File: src/rtl/pattern_chain_pipe_if.sv
// rtl/pattern_chain_pipe_if.sv - valid/ready word bundle feeding and draining pattern_chain_pipe
// The master drives words in and accepts them out; the slave is the pipe itself.
interface pattern_chain_pipe_if #(
  parameter int WIDTH = 8
);
  logic             in_valid;
  logic             in_ready;
  logic [WIDTH-1:0] in_data;
  logic [1:0]       in_mode;
  logic             out_valid;
  logic             out_ready;
  logic [WIDTH-1:0] out_data;
  logic             out_g42;

  modport master (
    output in_valid, in_data, in_mode, out_ready,
    input  in_ready, out_valid, out_data, out_g42
  );

  modport slave (
    input  in_valid, in_data, in_mode, out_ready,
    output in_ready, out_valid, out_data, out_g42
  );
endinterface

File: src/rtl/pattern_chain_pipe.sv
// rtl/pattern_chain_pipe.sv - DEPTH registered pattern stages (PASS/NOR/NAND/XOR) with backpressure
// Optional MISR signature over output transfers when PATTERN_CHAIN_MISR_EN is defined.
module pattern_chain_pipe #(
  parameter int WIDTH = 8,
  parameter int DEPTH = 4,
  parameter int CNT_W = 16
) (
  input  logic               blif_clk_net,
  input  logic               blif_reset_net,
  pattern_chain_pipe_if.slave pc,
  output logic [CNT_W-1:0]   word_cnt,
  output logic [WIDTH-1:0]   misr
);
  typedef logic [WIDTH-1:0] word_t;

  logic       v_q   [DEPTH];
  logic       v_d   [DEPTH];
  word_t      d_q   [DEPTH];
  word_t      d_d   [DEPTH];
  logic [1:0] m_q   [DEPTH];
  logic [1:0] m_d   [DEPTH];
  logic       src_v [DEPTH];
  word_t      src_d [DEPTH];
  logic [1:0] src_m [DEPTH];
  logic [DEPTH:0]   adv;
  logic [CNT_W-1:0] cnt_q, cnt_d;
  logic             xfer;
  logic             unused_mode;

  function automatic word_t pattern_fn(input logic [1:0] mode, input word_t x, input word_t h);
    word_t r;
    case (mode)
      2'd0:    r = x;
      2'd1:    r = ~(x | {x[0], x[WIDTH-1:1]});
      2'd2:    r = ~(x & h);
      default: r = x ^ h;
    endcase
    return r;
  endfunction

  assign xfer = v_q[DEPTH-1] && pc.out_ready;

  // A stage's data register is written only on capture, so it is also that stage's history.
  always_comb begin
    adv[DEPTH] = pc.out_ready;
    for (int k = DEPTH - 1; k >= 0; k--) begin
      adv[k] = !v_q[k] || adv[k+1];
    end

    src_v[0] = pc.in_valid;
    src_d[0] = pc.in_data;
    src_m[0] = pc.in_mode;
    for (int k = 1; k < DEPTH; k++) begin
      src_v[k] = v_q[k-1];
      src_d[k] = d_q[k-1];
      src_m[k] = m_q[k-1];
    end

    for (int k = 0; k < DEPTH; k++) begin
      v_d[k] = v_q[k];
      d_d[k] = d_q[k];
      m_d[k] = m_q[k];
      if (adv[k]) begin
        v_d[k] = src_v[k];
        if (src_v[k]) begin
          d_d[k] = pattern_fn(src_m[k], src_d[k], d_q[k]);
          m_d[k] = src_m[k];
        end
      end
    end

    cnt_d = cnt_q;
    if (xfer && (cnt_q != {CNT_W{1'b1}})) begin
      cnt_d = cnt_q + CNT_W'(1);
    end
  end

  always_ff @(posedge blif_clk_net) begin
    if (!blif_reset_net) begin
      for (int k = 0; k < DEPTH; k++) begin
        v_q[k] <= 1'b0;
        d_q[k] <= '0;
        m_q[k] <= 2'd0;
      end
      cnt_q <= '0;
    end else begin
      for (int k = 0; k < DEPTH; k++) begin
        v_q[k] <= v_d[k];
        d_q[k] <= d_d[k];
        m_q[k] <= m_d[k];
      end
      cnt_q <= cnt_d;
    end
  end

  // The last stage's mode has no consumer.
  assign unused_mode = ^m_q[DEPTH-1];

  assign pc.in_ready  = adv[0] && blif_reset_net;
  assign pc.out_valid = v_q[DEPTH-1];
  assign pc.out_data  = d_q[DEPTH-1];
  assign pc.out_g42   = ~|d_q[DEPTH-1];
  assign word_cnt     = cnt_q;

`ifdef PATTERN_CHAIN_MISR_EN
  word_t misr_q, misr_d;

  always_comb begin
    misr_d = misr_q;
    if (xfer) begin
      misr_d = {misr_q[WIDTH-2:0], misr_q[WIDTH-1]} ^ d_q[DEPTH-1];
    end
  end

  always_ff @(posedge blif_clk_net) begin
    if (!blif_reset_net) begin
      misr_q <= '0;
    end else begin
      misr_q <= misr_d;
    end
  end

  assign misr = misr_q;
`else
  assign misr = '0;
`endif
endmodule
File: src/flat_wrapper.sv
// flat-port wrapper written by rule: the top's interface ports become plain ports
module pattern_chain_pipe_flat 
#(
  parameter int WIDTH = 8,
  parameter int DEPTH = 4,
  parameter int CNT_W = 16
)
  (blif_clk_net, blif_reset_net, word_cnt, misr, pc_in_valid, pc_in_data, pc_in_mode, pc_out_ready, pc_in_ready, pc_out_valid, pc_out_data, pc_out_g42);
  pattern_chain_pipe_if #(.WIDTH(WIDTH)) pc_i ();
  input  logic blif_clk_net;
  input  logic blif_reset_net;
  output logic [CNT_W-1:0] word_cnt;
  output logic [WIDTH-1:0] misr;
  input wire logic [$bits(pc_i.in_valid)-1:0] pc_in_valid;
  input wire logic [$bits(pc_i.in_data)-1:0] pc_in_data;
  input wire logic [$bits(pc_i.in_mode)-1:0] pc_in_mode;
  input wire logic [$bits(pc_i.out_ready)-1:0] pc_out_ready;
  output wire logic [$bits(pc_i.in_ready)-1:0] pc_in_ready;
  output wire logic [$bits(pc_i.out_valid)-1:0] pc_out_valid;
  output wire logic [$bits(pc_i.out_data)-1:0] pc_out_data;
  output wire logic [$bits(pc_i.out_g42)-1:0] pc_out_g42;
  assign pc_i.in_valid = pc_in_valid;
  assign pc_i.in_data = pc_in_data;
  assign pc_i.in_mode = pc_in_mode;
  assign pc_i.out_ready = pc_out_ready;
  assign pc_in_ready = pc_i.in_ready;
  assign pc_out_valid = pc_i.out_valid;
  assign pc_out_data = pc_i.out_data;
  assign pc_out_g42 = pc_i.out_g42;
  pattern_chain_pipe #(.WIDTH(WIDTH), .DEPTH(DEPTH), .CNT_W(CNT_W)) u_core (.blif_clk_net(blif_clk_net), .blif_reset_net(blif_reset_net), .pc(pc_i), .word_cnt(word_cnt), .misr(misr));
endmodule
File: config.mk
export PLATFORM = ihp-sg13g2
export DESIGN_NAME = pattern_chain_pipe_flat
export DESIGN_NICKNAME = d
export VERILOG_FILES = /design/src/rtl/pattern_chain_pipe_if.sv /design/src/rtl/pattern_chain_pipe.sv /design/src/flat_wrapper.sv
export SDC_FILE = /design/constraint.sdc
export NUM_CORES = 1
export LEC_CHECK = 0
export BUFFER_PORTS_ARGS = -buffer_cell sg13g2_buf_2
export CAP_MARGIN = 30
export CORE_MARGIN = 20
export CORE_UTILIZATION = 45
export CTS_BUF_LIST = sg13g2_buf_8
export DETAILED_ROUTE_END_ITERATION = 6
export GPL_ROUTABILITY_DRIVEN = 0
export PLACE_DENSITY = 0.67
export RECOVER_POWER = 25
export SYNTH_ARGS = -nofsm -noshare
export SYNTH_HDL_FRONTEND = slang
export SYNTH_SLANG_ARGS = --single-unit
File: constraint.sdc
create_clock -name blif_clk_net -period 2.55 [get_ports blif_clk_net]
set_input_delay 0.3825 -clock blif_clk_net [delete_from_list [all_inputs] [get_ports blif_clk_net]]
set_output_delay 0.3825 -clock blif_clk_net [all_outputs]
set_load 0.05 [all_outputs]
File: ihp-sg13g2_excerpts/config.mk
# From ihp-sg13g2/config.mk (excerpt)
# The design's config.mk overrides what is set with ?=.
export DONT_USE_CELLS += \
sg13g2_lgcp_1 \
sg13g2_sighold \
sg13g2_slgcp_1 \
sg13g2_dfrbp_2
export MIN_ROUTING_LAYER    ?= Metal2
export MAX_ROUTING_LAYER    ?= Metal5
File: ihp-sg13g2_excerpts/tech.lef
# From ihp-sg13g2/lef/sg13g2_tech.lef (excerpt)
LAYER Metal1
  TYPE ROUTING ;
  DIRECTION HORIZONTAL ;
  PITCH 0.42 ;
  WIDTH 0.16 ;
END Metal1
LAYER Metal2
  TYPE ROUTING ;
  DIRECTION VERTICAL ;
  PITCH 0.48 ;
  WIDTH 0.20 ;
END Metal2
LAYER Metal3
  TYPE ROUTING ;
  DIRECTION HORIZONTAL ;
  PITCH 0.42 ;
  WIDTH 0.20 ;
END Metal3
LAYER Metal4
  TYPE ROUTING ;
  DIRECTION VERTICAL ;
  PITCH 0.48 ;
  WIDTH 0.20 ;
END Metal4
LAYER Metal5
  TYPE ROUTING ;
  DIRECTION HORIZONTAL ;
  PITCH 0.42 ;
  WIDTH 0.20 ;
END Metal5
# From ihp-sg13g2/lef/sg13g2_stdcell.lef (excerpt)
SITE CoreSite
  CLASS CORE ;
  SIZE 0.48 BY 3.78 ;
END CoreSite
File: ihp-sg13g2_excerpts/setRC.tcl
# From ihp-sg13g2/setRC.tcl (excerpt)
# Resistance in kohm and capacitance in pF, per um of wire. Final timing uses extracted values instead.
set_layer_rc -layer Metal2 -resistance 2.53519E-03 -capacitance 1.69121E-04
set_layer_rc -layer Metal3 -resistance 1.54329E-03 -capacitance 1.82832E-04
set_layer_rc -layer Metal4 -resistance 6.31424E-04 -capacitance 1.66454E-04
set_layer_rc -layer Metal5 -resistance 6.84051E-04 -capacitance 8.57431E-05
set_wire_rc -signal -resistance 2.07259E-03 -capacitance 1.73072E-04
set_wire_rc -clock -resistance 2.48603E-03 -capacitance 1.44812E-04
File: ihp-sg13g2_excerpts/cells.lib
/* Parts of the Liberty data used for synthesis and timing (excerpt, values as in the source).
   Cells: for some kinds of gate, the type with the most instances after synthesis of the first run.
   Some cells of the worst setup path after layout of the first run are included. Some of that
   path's arcs have their delay table, with only the index points near the path's slews and loads.
   The other tables are samples, cut to their first index points. Other cells, attributes and tables
   are omitted. */
/* ihp-sg13g2/lib/sg13g2_stdcell_typ_1p20V_25C.lib */
library (sg13g2_stdcell_typ_1p20V_25C) {
  delay_model : table_lookup;
  capacitive_load_unit (1,pf);
  leakage_power_unit : "1pW";
  time_unit : "1ns";
  voltage_unit : "1V";
  nom_temperature : 25;
  nom_voltage : 1.2;
  operating_conditions (sg13g2_stdcell_typ_1p20V_25C) {
    process : 1;
    temperature : 25;
    voltage : 1.2;
  }
  power_lut_template (POWER_7x7ds1) {
    variable_1 : input_transition_time;
    variable_2 : total_output_net_capacitance;
  }
  lu_table_template (TIMING_DELAY_7x7ds1) {
    variable_1 : input_net_transition;
    variable_2 : total_output_net_capacitance;
  }
  power_lut_template (passive_POWER_7x1ds1) {
    variable_1 : input_transition_time;
  }
  cell (sg13g2_a21oi_1) {
    area : 9.072;
    cell_leakage_power : 114.477;
    pin (Y) {
      direction : "output";
      function : "!((A1*A2)+B1)";
    }
    pin (A1) {
      direction : "input";
      capacitance : 0.00301392;
      rise_capacitance : 0.00298592;
      fall_capacitance : 0.00304192;
    }
    pin (A2) {
      direction : "input";
      capacitance : 0.00304949;
      rise_capacitance : 0.00309582;
      fall_capacitance : 0.00300316;
    }
    pin (B1) {
      direction : "input";
      capacitance : 0.00287829;
      rise_capacitance : 0.0029488;
      fall_capacitance : 0.00280779;
    }
  }
  cell (sg13g2_buf_2) {
    area : 9.072;
    pin (X) {
      direction : "output";
      function : "A";
      timing () {
        related_pin : "A";
        timing_sense : positive_unate;
        timing_type : combinational;
        cell_fall (TIMING_DELAY_7x7ds1) {
          index_1 ("0.0186, 0.0966");
          index_2 ("0.001, 0.0468, 0.078, 0.1296");
          values ( \
            "0.0610477, 0.122568, 0.157706, 0.215185", \
            "0.0973287, 0.160149, 0.195372, 0.252816" \
          );
        }
      }
    }
    pin (A) {
      direction : "input";
      capacitance : 0.00261926;
      rise_capacitance : 0.002663;
      fall_capacitance : 0.00257552;
    }
  }
  cell (sg13g2_dfrbpq_1) {
    area : 48.9888;
    cell_leakage_power : 510.516;
    pin (Q) {
      direction : "output";
      function : "IQ";
      timing () {
        related_pin : "CLK";
        timing_sense : non_unate;
        timing_type : rising_edge;
        cell_rise (TIMING_DELAY_7x7ds1) {
          index_1 ("0.0186, 0.0966");
          index_2 ("0.001, 0.0234, 0.039");
          values ( \
            "0.156312, 0.221556, 0.264872", \
            "0.193883, 0.259702, 0.303134" \
          );
        }
      }
    }
    pin (CLK) {
      direction : "input";
      capacitance : 0.00276968;
      rise_capacitance : 0.00296935;
      fall_capacitance : 0.00253673;
      internal_power () {
        rise_power (passive_POWER_7x1ds1) {
          index_1 ("0.0186, 0.0966");
          values ( \
            "0.0110468, 0.0106605" \
          );
        }
      }
    }
    pin (D) {
      direction : "input";
      capacitance : 0.00141962;
      rise_capacitance : 0.00140953;
      fall_capacitance : 0.00142972;
    }
    pin (RESET_B) {
      direction : "input";
      capacitance : 0.00508666;
      rise_capacitance : 0.00509659;
      fall_capacitance : 0.00507838;
    }
    ff (IQ,IQN) {
      clear : "RESET_B'";
      clocked_on : "CLK";
      next_state : "D";
    }
  }
  cell (sg13g2_inv_1) {
    area : 5.4432;
    pin (Y) {
      direction : "output";
      function : "!(A)";
      timing () {
        related_pin : "A";
        timing_sense : negative_unate;
        timing_type : combinational;
        cell_fall (TIMING_DELAY_7x7ds1) {
          index_1 ("0.0966, 0.174");
          index_2 ("0.001, 0.0234");
          values ( \
            "0.0396842, 0.11785", \
            "0.0504068, 0.151895" \
          );
        }
      }
    }
    pin (A) {
      direction : "input";
      capacitance : 0.00286745;
      rise_capacitance : 0.0029192;
      fall_capacitance : 0.00281571;
    }
  }
  cell (sg13g2_nand3b_1) {
    area : 12.7008;
    pin (Y) {
      direction : "output";
      function : "!(!A_N*B*C)";
      timing () {
        related_pin : "B";
        timing_sense : negative_unate;
        timing_type : combinational;
        cell_fall (TIMING_DELAY_7x7ds1) {
          index_1 ("0.0966, 0.174, 0.3294");
          index_2 ("0.001, 0.0234, 0.039, 0.0648");
          values ( \
            "0.0810279, 0.225939, 0.319727, 0.47418", \
            "0.0980159, 0.25704, 0.352557, 0.507577", \
            "0.121287, 0.31072, 0.413477, 0.572987" \
          );
        }
      }
    }
    pin (A_N) {
      direction : "input";
      capacitance : 0.00222256;
      rise_capacitance : 0.00225252;
      fall_capacitance : 0.00219259;
    }
    pin (B) {
      direction : "input";
      capacitance : 0.00297309;
      rise_capacitance : 0.00307879;
      fall_capacitance : 0.00286738;
    }
    pin (C) {
      direction : "input";
      capacitance : 0.00298984;
      rise_capacitance : 0.00311115;
      fall_capacitance : 0.00286853;
    }
  }
  cell (sg13g2_o21ai_1) {
    area : 9.072;
    cell_leakage_power : 126.64;
    pin (Y) {
      direction : "output";
      function : "!((A1+A2)*B1)";
      timing () {
        related_pin : "A1";
        timing_sense : negative_unate;
        timing_type : combinational;
        cell_rise (TIMING_DELAY_7x7ds1) {
          index_1 ("0.174, 0.3294");
          index_2 ("0.001, 0.0234");
          values ( \
            "0.113884, 0.283765", \
            "0.14018, 0.334521" \
          );
        }
      }
      internal_power () {
        related_pin : "B1";
        rise_power (POWER_7x7ds1) {
          index_1 ("0.0186, 0.0966, 0.174");
          index_2 ("0.001, 0.0234");
          values ( \
            "0.00172614, 0.00224959", \
            "0.00156982, 0.00200902", \
            "0.00172095, 0.00186158" \
          );
        }
      }
    }
    pin (A1) {
      direction : "input";
      capacitance : 0.00337155;
      rise_capacitance : 0.00346418;
      fall_capacitance : 0.00327892;
    }
    pin (A2) {
      direction : "input";
      capacitance : 0.0033406;
      rise_capacitance : 0.00352754;
      fall_capacitance : 0.00315366;
    }
    pin (B1) {
      direction : "input";
      capacitance : 0.00320963;
      rise_capacitance : 0.00329962;
      fall_capacitance : 0.00311964;
    }
  }
}
### Word level (Yosys, flattened, before mapping)

Memories as Yosys holds them, arrays and structs flattened.
Cells that the tools add are included.

* $lt $le $gt $ge: 0
* equal/unequal tests: 11
* bitwise operators: 32
* shift-type cells: 0
* muxes and demuxes: 38
* $mul: 0
* reductions and logical operators: 18
* $add $sub $neg: 1
* divide/modulo/power cells: 0

Operators by type and width (number)
* $mux 8: 12
* $pmux 8 s3: 4
* $not 8->8: 8
* $and 8x8->8: 4
* $or 8x8->8: 4
* $xor 8x8->8: 4
* $mux 2: 12
* $add 16x1->16 const B: 1
* $ne 16x16->1 const B: 1
* $or 1x1->1: 12
* $mux 1: 10
* $eq 2x1->1 const B: 4
* $eq 2x2->1 const B: 4
* $logic_not 2->1: 4
* $reduce_or 8->1: 1
* $logic_not 1->1: 5
* $logic_or 1x1->1: 4
* $logic_and 1x1->1: 3
* $reduce_and 3->1: 1
* $ne 2x2->1 const B: 1
* $ne 1x1->1 const B: 1

* output and inout port bits: 35
* input port bits: 14
* memory bits (writable): 44
* bits in registers: 16
* ROM bits: 0
* bits in latches: 0
* memories kept: 3

Memories
* u_core.d_q: words 4, bits a word 8, rd ports 4, clocked after Yosys merged registers in 0, wr ports 4, RTL line pattern_chain_pipe.sv:18 `word_t d_q [DEPTH];`
* u_core.m_q: words 4, bits a word 2, rd ports 3, clocked after Yosys merged registers in 0, wr ports 4, RTL line pattern_chain_pipe.sv:20 `logic [1:0] m_q [DEPTH];`
* u_core.v_q: words 4, bits a word 1, rd ports 4, clocked after Yosys merged registers in 0, wr ports 4, RTL line pattern_chain_pipe.sv:16 `logic v_q [DEPTH];`

### Logic depth before layout (Yosys ltp)

Gate-level depths: netlist of the first run.
An unclocked memory read counts as a cell.

* depth in word-level cells: 8
* gate-level depth with buffers: 8
* gate-level depth less buffers: 4

### Worst setup path before layout of the first run

No wires, ideal clock.

* path kind: input to output
* from: input pc_out_ready
* to: output pc_in_ready
* data required time: 2168 ps
* slack: 1169 ps
* arrival: 998 ps
* cell stages on the path: 6
* cells stage by stage: buf_8 > nand3b_1 > buf_2 > buf_2 > o21ai_1 > inv_1

* word-level cells in the longest chain between the ends: 5

Ends and longest elaborated chain
* from (decl): RTL line flat_wrapper.sv:17 `input wire logic [$bits(pc_i.out_ready)-1:0] pc_out_ready;`
* $logic_or 1x1->1 (4 in series): RTL line pattern_chain_pipe.sv:47 `adv[k] = !v_q[k] || adv[k+1];`
* $logic_and 1x1->1: RTL line pattern_chain_pipe.sv:99 `assign pc.in_ready = adv[0] && blif_reset_net;`
* to (decl): RTL line flat_wrapper.sv:18 `output wire logic [$bits(pc_i.in_ready)-1:0] pc_in_ready;`

No other way between the ends.

### The excerpt's cells in the synthesized netlist of the first run

Instances and area
* o21ai_1: number 62, area of all instances 562.5 µm²
* dfrbpq_1: number 58, area of all instances 2841.4 µm²
* a21oi_1: number 50, area of all instances 453.6 µm²
* inv_1: number 23, area of all instances 125.2 µm²
* buf_2: number 13, area of all instances 117.9 µm²
* nand3b_1: number 2, area of all instances 25.4 µm²
* types not in the excerpt (30): number 293, area of all instances 2948.1 µm²
* total: number 501, area of all instances 7074.0 µm²

### Cell delays on the worst setup path of the routed design of the first run

Extracted parasitics: loads include the wires, and delays are computed at the effective capacitance, not at the whole load.

* path kind: register to output
* launch clock arrival: 0.2210 ns

Arcs
* dfrbpq_1: arc CLK->Q, edges rise->rise, wire delay to the input 0.0000 ns, input slew 0.0259 ns, fanout 8, output load 0.0308 pF, cell delay 0.2453 ns
* nand3b_1: arc B->Y, edges rise->fall, wire delay to the input 0.0004 ns, input slew 0.1303 ns, fanout 8, output load 0.0368 pF, cell delay 0.3201 ns
* o21ai_1: arc A1->Y, edges fall->rise, wire delay to the input 0.0003 ns, input slew 0.3213 ns, fanout 1, output load 0.0040 pF, cell delay 0.1649 ns
* inv_1: arc A->Y, edges rise->fall, wire delay to the input 0.0000 ns, input slew 0.1080 ns, fanout 1, output load 0.0037 pF, cell delay 0.0511 ns
* buf_2: arc A->X, edges fall->fall, wire delay to the input 0.0000 ns, input slew 0.0337 ns, fanout 1, output load 0.0536 pF, cell delay 0.1369 ns

* arrival: 1.1409 ns
* data required time: 2.1675 ns
* slack: 1.0266 ns

==> results by group, run 1 <==
Setup path
  – Worst Setup Start Kind: register
  – WP data required: 2.17 ns
  – Crit Path Max Fanout: 8
  – Slack of the worst reg-to-reg path: 1.10 ns
  – Crit Path Class: reg -> out
  – Arrival @ worst endpoint: 1.14 ns
  – Crit. End Element: output port

Final layout
  – Fill cells: 918
  – Design Area, Final: 7913 um^2
  – Multi-input gate area: 3495 um^2
  – Reg area: 2841 um^2
  – Nets: 601
  – Synth-to-layout area growth: 11.85%
  – Finished Core Util: 0.5242
  – Share of cells above drive strength 1: 0.08291
  – Number of diodes: 0

Run status
  – Status: finished with violations
  – Failing checks: fanout limit

Global routing
  – Total GRT Usage: 0.06769
  – Remaining Overflow, GRT: 0
  – First-pass GRT wire length: 21,430 um
  – Largest net degree at the start of global routing: 17
  – Initial antenna violation count: 0
  – Vias in the first global route: 3,625

STA
  – PnR worst setup slack: 1.027 ns
  – Final setup TNS: 0 ns
  – Slew margin rel.: 0.8578
  – RSZ-0062 raised after global routing: no
  – Setup Skew: 0.005635 ns
  – Crit share post-route: 0.5974
  – Finish-stage setup viols: 0
  – Worst Tran Pin Value: 0.3565 ns
  – Max-fanout violation count: 1
  – Max Freq: 0.6564 GHz
  – Slew Limit Fails: 0
  – Fin. Hold Viols: 0
  – Final Critical Period: 1.523 ns

Logic synthesis
  – Avg Inst Size Synth: 14.12 um^2
  – Synth area leader: dfrbpq_1
  – Area share of the largest cell type after synthesis: 0.4017
  – Seq/Total Area, Yosys: 0.4017
  – Synthesis-stage register bit count: 58
  – Ranking of synthesized cells by area: dfrbpq_1, o21ai_1, a21oi_1
  – Top-count cell post-synth: o21ai_1
  – Cell variety after synth: 36
  – Syn. warnings: 1
  – Cells after synthesis: 501
  – Mapped Area: 7074 um^2
  – Top post-synthesis cells by count: o21ai_1, dfrbpq_1, a21oi_1, buf_1, nand2_1
  – Main synth FF type: dfrbpq_1

Placed design
  – Place WS: 0.9370 ns
  – Detail Placement HPWL: 9975 um
  – Placed Area: 7513 um^2
  – Port Buffer Count: 40

Clock network
  – Root buffer cell: buf_8
  – Post-CTS Resized: 0
  – Clock-pin slew on the worst setup and hold paths: 0.03 ns
  – CTS Buf Count: 17
  – Setup bufs post-CTS: 0
  – Clock Path Buffers: 2
  – TritonCTS clock tree: done
  – H-tree lvl count: 4
  – Worst skew pair latency: 0.22 ns
  – CTS Hold Buffers Added: 0
  – Clock sinks: 58

Floorplan
  – Die Span Y: 165.4 um
  – Initial core utilization: 0.4686
  – # Taps: 0
  – FP Rows: 32
  – Die area: 27,350 um^2
  – Die X: 165.4 um
  – Core Box Area: 15,100 um^2
  – I/O pins: 49

Route
  – Number of detailed-route iterations in the first pass: 4
  – Starting DRC count in detailed routing: 237
  – WL final: 12,920 um
  – Vias per Instance: 6.108
  – DRT antenna net count: 0
  – DR WL/cell: 21.85 um
  – Vias: 3,610
  – DRC: 0

Power and ir drop
  – Total Power: 2223 uW
  – Static leakage: 0.4716 uW
  – Maximum VDD drop: 0.01977 V
  – Cell Pwr Density: 280.9 nW/um^2

Hold path
  – Worst Hold Class: reg -> reg

Job
  – # Max-Cap Violations: 0
critical path: stages (launching register included):
cell	delay, ns
dfrbpq_1	0.25
nand3b_1	0.32
o21ai_1	0.16
inv_1	0.05
buf_2	0.14
cell families (layout without fill, tap and decap cells):
kind of cell | count (synthesis) | count (layout) | synth area share
multiplexers | 7 | 7 | 0.01795
XOR/XNOR | 3 | 3 | 0.006156
flip-flops | 58 | 58 | 0.4017
AO/OA/AOI/OAI | 152 | 152 | 0.2200
other | 2 | 66 | 0.002052
AND/OR/NAND/NOR | 190 | 190 | 0.2498
buffers and inverters | 89 | 115 | 0.1023
cell usage in the layout (no fill, tap or decap), drive strengths merged, types with 3 or more instances in the layout:
cell type / count
buf: 85
a22oi: 8
tielo: 8
nor2: 26
nor3: 27
nand2: 32
tiehi: 58
nand2b: 18
and3: 3
a21oi: 53
and2: 19
dfrbpq: 58
nor2b: 5
mux2: 7
nand3: 17
and4: 5
o21ai: 62
a221oi: 23
or3: 4
a21o: 6
inv: 30
nand4: 27
sequential cells by signal, summed over array words and instances (netlist names):
signal,count
u_core.d_q,32
u_core.word_cnt,16
u_core.m_q,6
u_core.v_q,4
layer usage:
metal | wire [um] | part of all wire | vias to the layer above | global-route usage
Metal1 | - | - | 1928 | -
Metal2 | 6785 | 0.53 | 1569 | 0.1711
Metal3 | 5447 | 0.42 | 113 | 0.1051
Metal4 | 683 | 0.053 | 0 | 0.002187
Metal5 | 0 | 0 | - | 0
path summary, 6_finish.rpt:
| kind | startpoint | depth (start not counted) | endpoint |
|---|---|---|---|
| setup / recovery | u_core.v_q[0][3] | 4 | pc_in_ready |
| hold / removal | u_core.m_q[0][4] | 2 | u_core.m_q[0][4] |
| setup reg to reg | u_core.v_q[0][3] | 4 | u_core.d_q[1][6] |
| hold reg to reg | u_core.m_q[0][4] | 2 | u_core.m_q[0][4] |
where the power goes:
| group | total [uW] | internal, uW | switching, uW |
|---|---|---|---|
| logic | 161 | 53.6 | 108 |
| registers | 1310 | 1270 | 35.4 |
| clock network | 753 | 490 | 263 |
cell type report:
type	count	area share
multi-input combinational	352	0.4416
timing repair buffer	68	0.06719
clock buffer	17	0.05068
sequential	58	0.3591
inverter	24	0.01674
clock inverter	6	0.004127
tie	66	0.06054
per-stage QoR:
stage               hold WS [ns]  cells
floorplan                 0.3176    565
global placement          0.3140    568
detailed placement        0.3137    568
CTS                       0.3218    591
global route              0.3446    591
finish                    0.3191    591
(Power assumes the default switching activity.)
==> inputs of run 2 (changes only) <==
Settings changed: PLACE_DENSITY 0.67 to 0.69.
Clock period 2.55 ns to 1.3 ns, I/O delays scaled along.
==> results by group, run 2 (synthesized netlist as in run 1, its figures left out) <==
Route
  – Vias: 3,675
  – Starting DRC count in detailed routing: 214
  – DRC: 0
  – Vias per Instance: 6.054
  – DRT antenna net count: 0
  – Number of detailed-route iterations in the first pass: 4
  – WL final: 13,160 um
  – DR WL/cell: 21.68 um

Setup path
  – WP data required: 1.41 ns
  – Worst Setup Start Kind: register
  – Crit-path max cell delay: 0.28 ns
  – Crit Path Max Fanout: 8
  – Arrival @ worst endpoint: 1.32 ns
  – Crit Path Class: reg -> reg
  – Crit-path cells: nand4_1 > or3_1 > nor3_2 > mux2_1
  – Critical path's slowest cell: or3_1
  – Crit. End Element: register

Final layout
  – Max FFs per register: 32
  – Register with the most flip-flops: u_core.d_q
  – Commonest non-fill, non-tap cell in the layout: o21ai_1
  – Share of cells above drive strength 1: 0.1219
  – Multi-input gate area: 3495 um^2
  – Number of diodes: 0
  – Reg area: 2841 um^2
  – Synth-to-layout area growth: 14.57%
  – Nets: 617
  – Commonest non-fill, non-tap cells in the layout: o21ai_1, dfrbpq_1, tiehi, a21oi_1, buf_2
  – Post-Layout Cell Count: 607
  – Fill cells: 873

Global routing
  – First-pass GRT wire length: 21,720 um
  – Total GRT Usage: 0.06905
  – Vias in the first global route: 3,620
  – Largest net degree at the start of global routing: 17
  – Remaining Overflow, GRT: 0
  – Initial antenna violation count: 0

Clock network
  – Root buffer cell: buf_8
  – H-tree lvl count: 4
  – TritonCTS clock tree: done
  – Worst skew pair latency: 0.22 ns
  – CTS Buf Count: 17
  – Clock Path Buffers: 2
  – Clock-pin slew on the worst setup and hold paths: 0.03 ns
  – Clock sinks: 58
  – CTS Hold Buffers Added: 0
  – Post-CTS Resized: 0

Floorplan
  – FP Rows: 32
  – Die X: 165.4 um
  – Die Span Y: 165.4 um
  – I/O pins: 49
  – # Taps: 0
  – Core Box Area: 15,100 um^2
  – Initial core utilization: 0.4686
  – Die area: 27,350 um^2

STA
  – Worst Tran Pin Value: 0.3305 ns
  – Max Freq: 0.8267 GHz
  – Slew margin rel.: 0.8682
  – Fin. Hold Viols: 0
  – Finish-stage setup viols: 0
  – Setup Skew: 0.003615 ns
  – Final Critical Period: 1.210 ns
  – RSZ-0062 raised after global routing: no
  – Final setup TNS: 0 ns
  – Max-fanout violation count: 1
  – Slew Limit Fails: 0
  – Crit share post-route: 0.9304

Job
  – # Max-Cap Violations: 0

Run status
  – Status: finished with violations
  – Failing checks: fanout limit

Power and ir drop
  – Maximum VDD drop: 0.005099 V
  – Cell Pwr Density: 541.7 nW/um^2
  – Static leakage: 0.4693 uW

Placed design
  – Post-placement cell count: 583
  – Port Buffer Count: 40
  – Detail Placement HPWL: 10,040 um

Hold path
  – Worst Hold Class: in -> reg
run 2: cell count changes in the layout (fill, tap and decap cells not counted), sizes merged:
cell,previous run,this run
buf,85,101
run 2: final timing paths:
| path | from | slack [ns] | to | depth (start not counted) |
|---|---|---|---|---|
| worst min register to register | u_core.m_q[0][3] | 0.30 | u_core.m_q[0][3] | 2 |
| worst min-delay path | pc_in_mode[0] | 0.17 | u_core.m_q[0][0] | 3 |
| worst max-delay path | u_core.v_q[0][3] | 0.09 | u_core.word_cnt[11] | 4 |
| worst max register to register | u_core.v_q[0][3] | 0.09 | u_core.word_cnt[11] | 4 |
run 2: where the power goes:
part | total (uW) | switching [uW] | internal [uW]
clock network | 1500 | 535 | 962
logic | 328 | 213 | 115
registers | 2570 | 68.7 | 2500
run 2: metal layers:
layer   global-route usage  routed length [um]  vias to the layer above
Metal1                   -                   -                     1964
Metal2              0.1768                6896                     1595
Metal3              0.1066                5691                      114
Metal4           0.0006731                 563                        2
Metal5                   0                   4                        -
run 2: area by class of cell:
cell class | instances | area share
Multi-Input combinational cell | 352 | 0.4312
Sequential cell | 58 | 0.3506
Timing Repair Buffer | 84 | 0.08932
Tie cell | 66 | 0.05910
Clock buffer | 17 | 0.04947
Inverter | 24 | 0.01634
Clock inverter | 6 | 0.004030
run 2: through the flow:
step | hold slack, ns | instance area [um^2] | util | setup WS, ns | power (uW)
after floorplan | 0.3008 | 7539 | - | 0.01842 | 2830
after global placement | 0.2868 | 7657 | 0.5072 | 0.07722 | 2901
after detailed placement | 0.2914 | 7657 | 0.5072 | 0.08580 | 2908
after CTS | 0.1562 | 8090 | 0.5359 | 0.03918 | 4422
after global routing | 0.1709 | 8105 | 0.5369 | 0.0002927 | 4541
final | 0.1696 | 8105 | 0.5369 | 0.09043 | 4390
run 2: critical path: cells and delay by family (launching register included):
| kind | cells | cell delay [ns] |
|---|---|---|
| flip-flops | 1 | 0.25 |
| AND/OR/NAND/NOR | 3 | 0.66 |
| multiplexers | 1 | 0.18 |
run 2: repair_timing:
item                                   in CTS  in global routing
setup endpoints to repair                   0                 14
endpoints found under the hold margin       0                  0
setup buffers                               0                  1
==> inputs of run 3 (changes only) <==
Settings changed: ABC_AREA set to 1, CTS_CLUSTER_DIAMETER set to 200, PLACE_DENSITY 0.69 to 0.7.
==> results by group, run 3 <==
Run status
  – Status: finished with violations
  – Failing checks: fanout limit, setup timing

STA
  – Crit share post-route: 1.040
  – Final Critical Period: 1.352 ns
  – Max-fanout violation count: 1
  – Max Freq: 0.7397 GHz
  – Fin. Hold Viols: 0
  – PnR worst setup slack: -0.05184 ns
  – Finish-stage setup viols: 11
  – Setup Skew: 0.003391 ns
  – Slew Limit Fails: 0
  – RSZ-0062 raised after global routing: yes
  – Slew margin rel.: 0.8853
  – Worst Tran Pin Value: 0.2876 ns

Final layout
  – Number of diodes: 0
  – Max FFs per register: 32
  – Commonest non-fill, non-tap cells in the layout: inv_1, nand2_1, a21oi_1, tiehi, dfrbpq_1
  – Design Area, Final: 8081 um^2
  – Finished Core Util: 0.5724
  – Register with the most flip-flops: u_core.d_q
  – Synth-to-layout area growth: 23.35%
  – Share of cells above drive strength 1: 0.1420
  – Commonest non-fill, non-tap cell in the layout: inv_1
  – Nets: 670
  – Fill cells: 827

Setup path
  – Arrival @ worst endpoint: 1.46 ns
  – Crit Path Class: reg -> reg
  – Crit Path Max Fanout: 8
  – Crit-path max cell delay: 0.19 ns
  – Critical path's slowest cell: dfrbpq_2
  – Crit. End Element: register
  – Crit-path leading delay family: simple AND/OR/NAND/NOR gates
  – Bufs and invs on worst path: 4
  – Crit-path cells: nand2_2 > nor3_2 > nand4_1 > buf_2 > nor3_2 > nand4_1 > buf_4 > buf_8 > nand3_1 > buf_1 > a21oi_2
  – Worst Setup Start Kind: register
  – WP data required: 1.40 ns

Power and ir drop
  – Flop pwr share: 0.571
  – Comb pwr share: 0.081
  – P_sw: 838.9 uW
  – Total Power: 4434 uW
  – Static leakage: 0.4048 uW
  – Cell Pwr Density: 548.7 nW/um^2
  – Maximum VDD drop: 0.007914 V
  – Net Sw Frac: 0.1892
  – Clock network power share: 0.348
  – Int Pwr: 3595 uW

Floorplan
  – Initial core utilization: 0.4641
  – FP Rows: 31
  – # Taps: 0
  – Die Span Y: 160.7 um
  – Die X: 160.7 um
  – I/O pins: 49
  – Core Box Area: 14,120 um^2
  – Die area: 25,810 um^2

Clock network
  – H-tree lvl count: 4
  – TritonCTS clock tree: done
  – Clock-pin slew on the worst setup and hold paths: 0.03 ns
  – Worst skew pair latency: 0.22 ns
  – CTS Buf Count: 17
  – Clock Path Buffers: 2
  – Root buffer cell: buf_8
  – Clock sinks: 58

Placed design
  – Detail Placement HPWL: 9536 um
  – Port Buffer Count: 40
  – Placed Area: 7450 um^2
  – Place WS: -0.07285 ns

Logic synthesis
  – Synthesis-stage register bit count: 58
  – Area share of the largest cell type after synthesis: 0.4337
  – Seq/Total Area, Yosys: 0.4337
  – Syn. warnings: 1
  – Top post-synthesis cells by count: nand2_1, inv_1, a21oi_1, dfrbpq_1, nand3_1
  – Mapped Area: 6552 um^2
  – Cells after synthesis: 514
  – Top-count cell post-synth: nand2_1
  – Main synth FF type: dfrbpq_1
  – Synth area leader: dfrbpq_1
  – Avg Inst Size Synth: 12.75 um^2
  – Cell variety after synth: 31
  – Ranking of synthesized cells by area: dfrbpq_1, nand2_1, a21oi_1

Global routing
  – Largest net degree at the start of global routing: 17
  – Vias in the first global route: 3,405
  – First-pass GRT wire length: 19,990 um
  – Initial antenna violation count: 0
  – Remaining Overflow, GRT: 0
  – Total GRT Usage: 0.06547

Route
  – Starting DRC count in detailed routing: 149
  – DRT antenna net count: 0
  – DR WL/cell: 18.35 um
  – Vias: 3,577
  – Number of detailed-route iterations in the first pass: 4
  – Vias per Instance: 5.347
  – WL final: 12,280 um
  – DRC: 0

Job
  – # Max-Cap Violations: 0

Hold path
  – Worst Hold Class: in -> reg
-- run 3: cell types whose count changed after synthesis, moves of 13 or more --
cell and change:
nor3_1 -16, a21oi_1 +17, inv_1 +56, a221oi_1 -21
nand3_1 +29, nand2b_1 -13, nand2_1 +60, o21ai_1 -19
nand4_1 -14, buf_1 -22, and2_1 -17
-- run 3: power groups by stage --
stage	combinational (uW)	sequential, uW	clock, uW
final	358	2530	1540
after global routing	402	2540	1670
after CTS	350	2530	1580
after detailed placement	347	2550	0
after global placement	337	2550	0
after floorplan	261	2550	0
-- run 3: final timing paths --
path,cells after the start,slack [ns],to,startpoint
setup / recovery,11,-0.05,u_core.word_cnt[2],u_core.word_cnt[0]
setup reg to reg,11,-0.05,u_core.word_cnt[2],u_core.word_cnt[0]
hold reg to reg,2,0.31,u_core.word_cnt[2],u_core.word_cnt[2]
hold / removal,3,0.18,u_core.v_q[0][0],pc_in_valid
-- run 3: metal layers --
| layer | vias up | wire (um) | global-route usage |
|---|---|---|---|
| Metal5 | - | 0 | 0 |
| Metal4 | 0 | 246 | 0.0001758 |
| Metal3 | 75 | 4841 | 0.09190 |
| Metal2 | 1560 | 7188 | 0.1807 |
| Metal1 | 1942 | - | - |
-- run 3: what timing repair did --
item | in CTS | in global routing
pin swaps | 0 | 6
resized for setup | 4 | 12
hold buffers | 0 | 0
setup endpoints to repair | 11 | 20
setup buffers | 3 | 8
-- run 3: kinds of logic after synthesis --
| group | count (synthesis) | share of synthesized area |
|---|---|---|
| AO/OA/AOI/OAI | 117 | 0.1656 |
| buffers and inverters | 109 | 0.1036 |
| other | 2 | 0.002215 |
| XOR/XNOR | 3 | 0.006646 |
| AND/OR/NAND/NOR | 225 | 0.2883 |
| flip-flops | 58 | 0.4337 |
-- run 3: final cells by class --
class / instances / area (um^2) / share of cell area
tie: 66 / 479.0 / 0.05927
clock inverter: 15 / 81.65 / 0.01010
timing repair buffer: 86 / 756.6 / 0.09362
inverter: 82 / 455.4 / 0.05635
multi-input combinational: 345 / 3057 / 0.3783
sequential: 58 / 2850 / 0.3527
clock buffer: 17 / 401.0 / 0.04962
-- run 3: worst min-delay path: cells and delay by family --
| family | cells | cell delay, ns |
|---|---|---|
| buffers and inverters | 2 | 0.11 |
| AO/OA/AOI/OAI | 1 | 0.06 |
-- run 3: stage by stage --
stage	setup TNS [ns]	instances	hold slack, ns
floorplan	-0.004296	578	0.2881
global placement	0	626	0.2953
detailed placement	-0.1659	626	0.3056
CTS	0	661	0.1769
global route	-2.292	669	0.1763
finish	-0.2850	669	0.1849
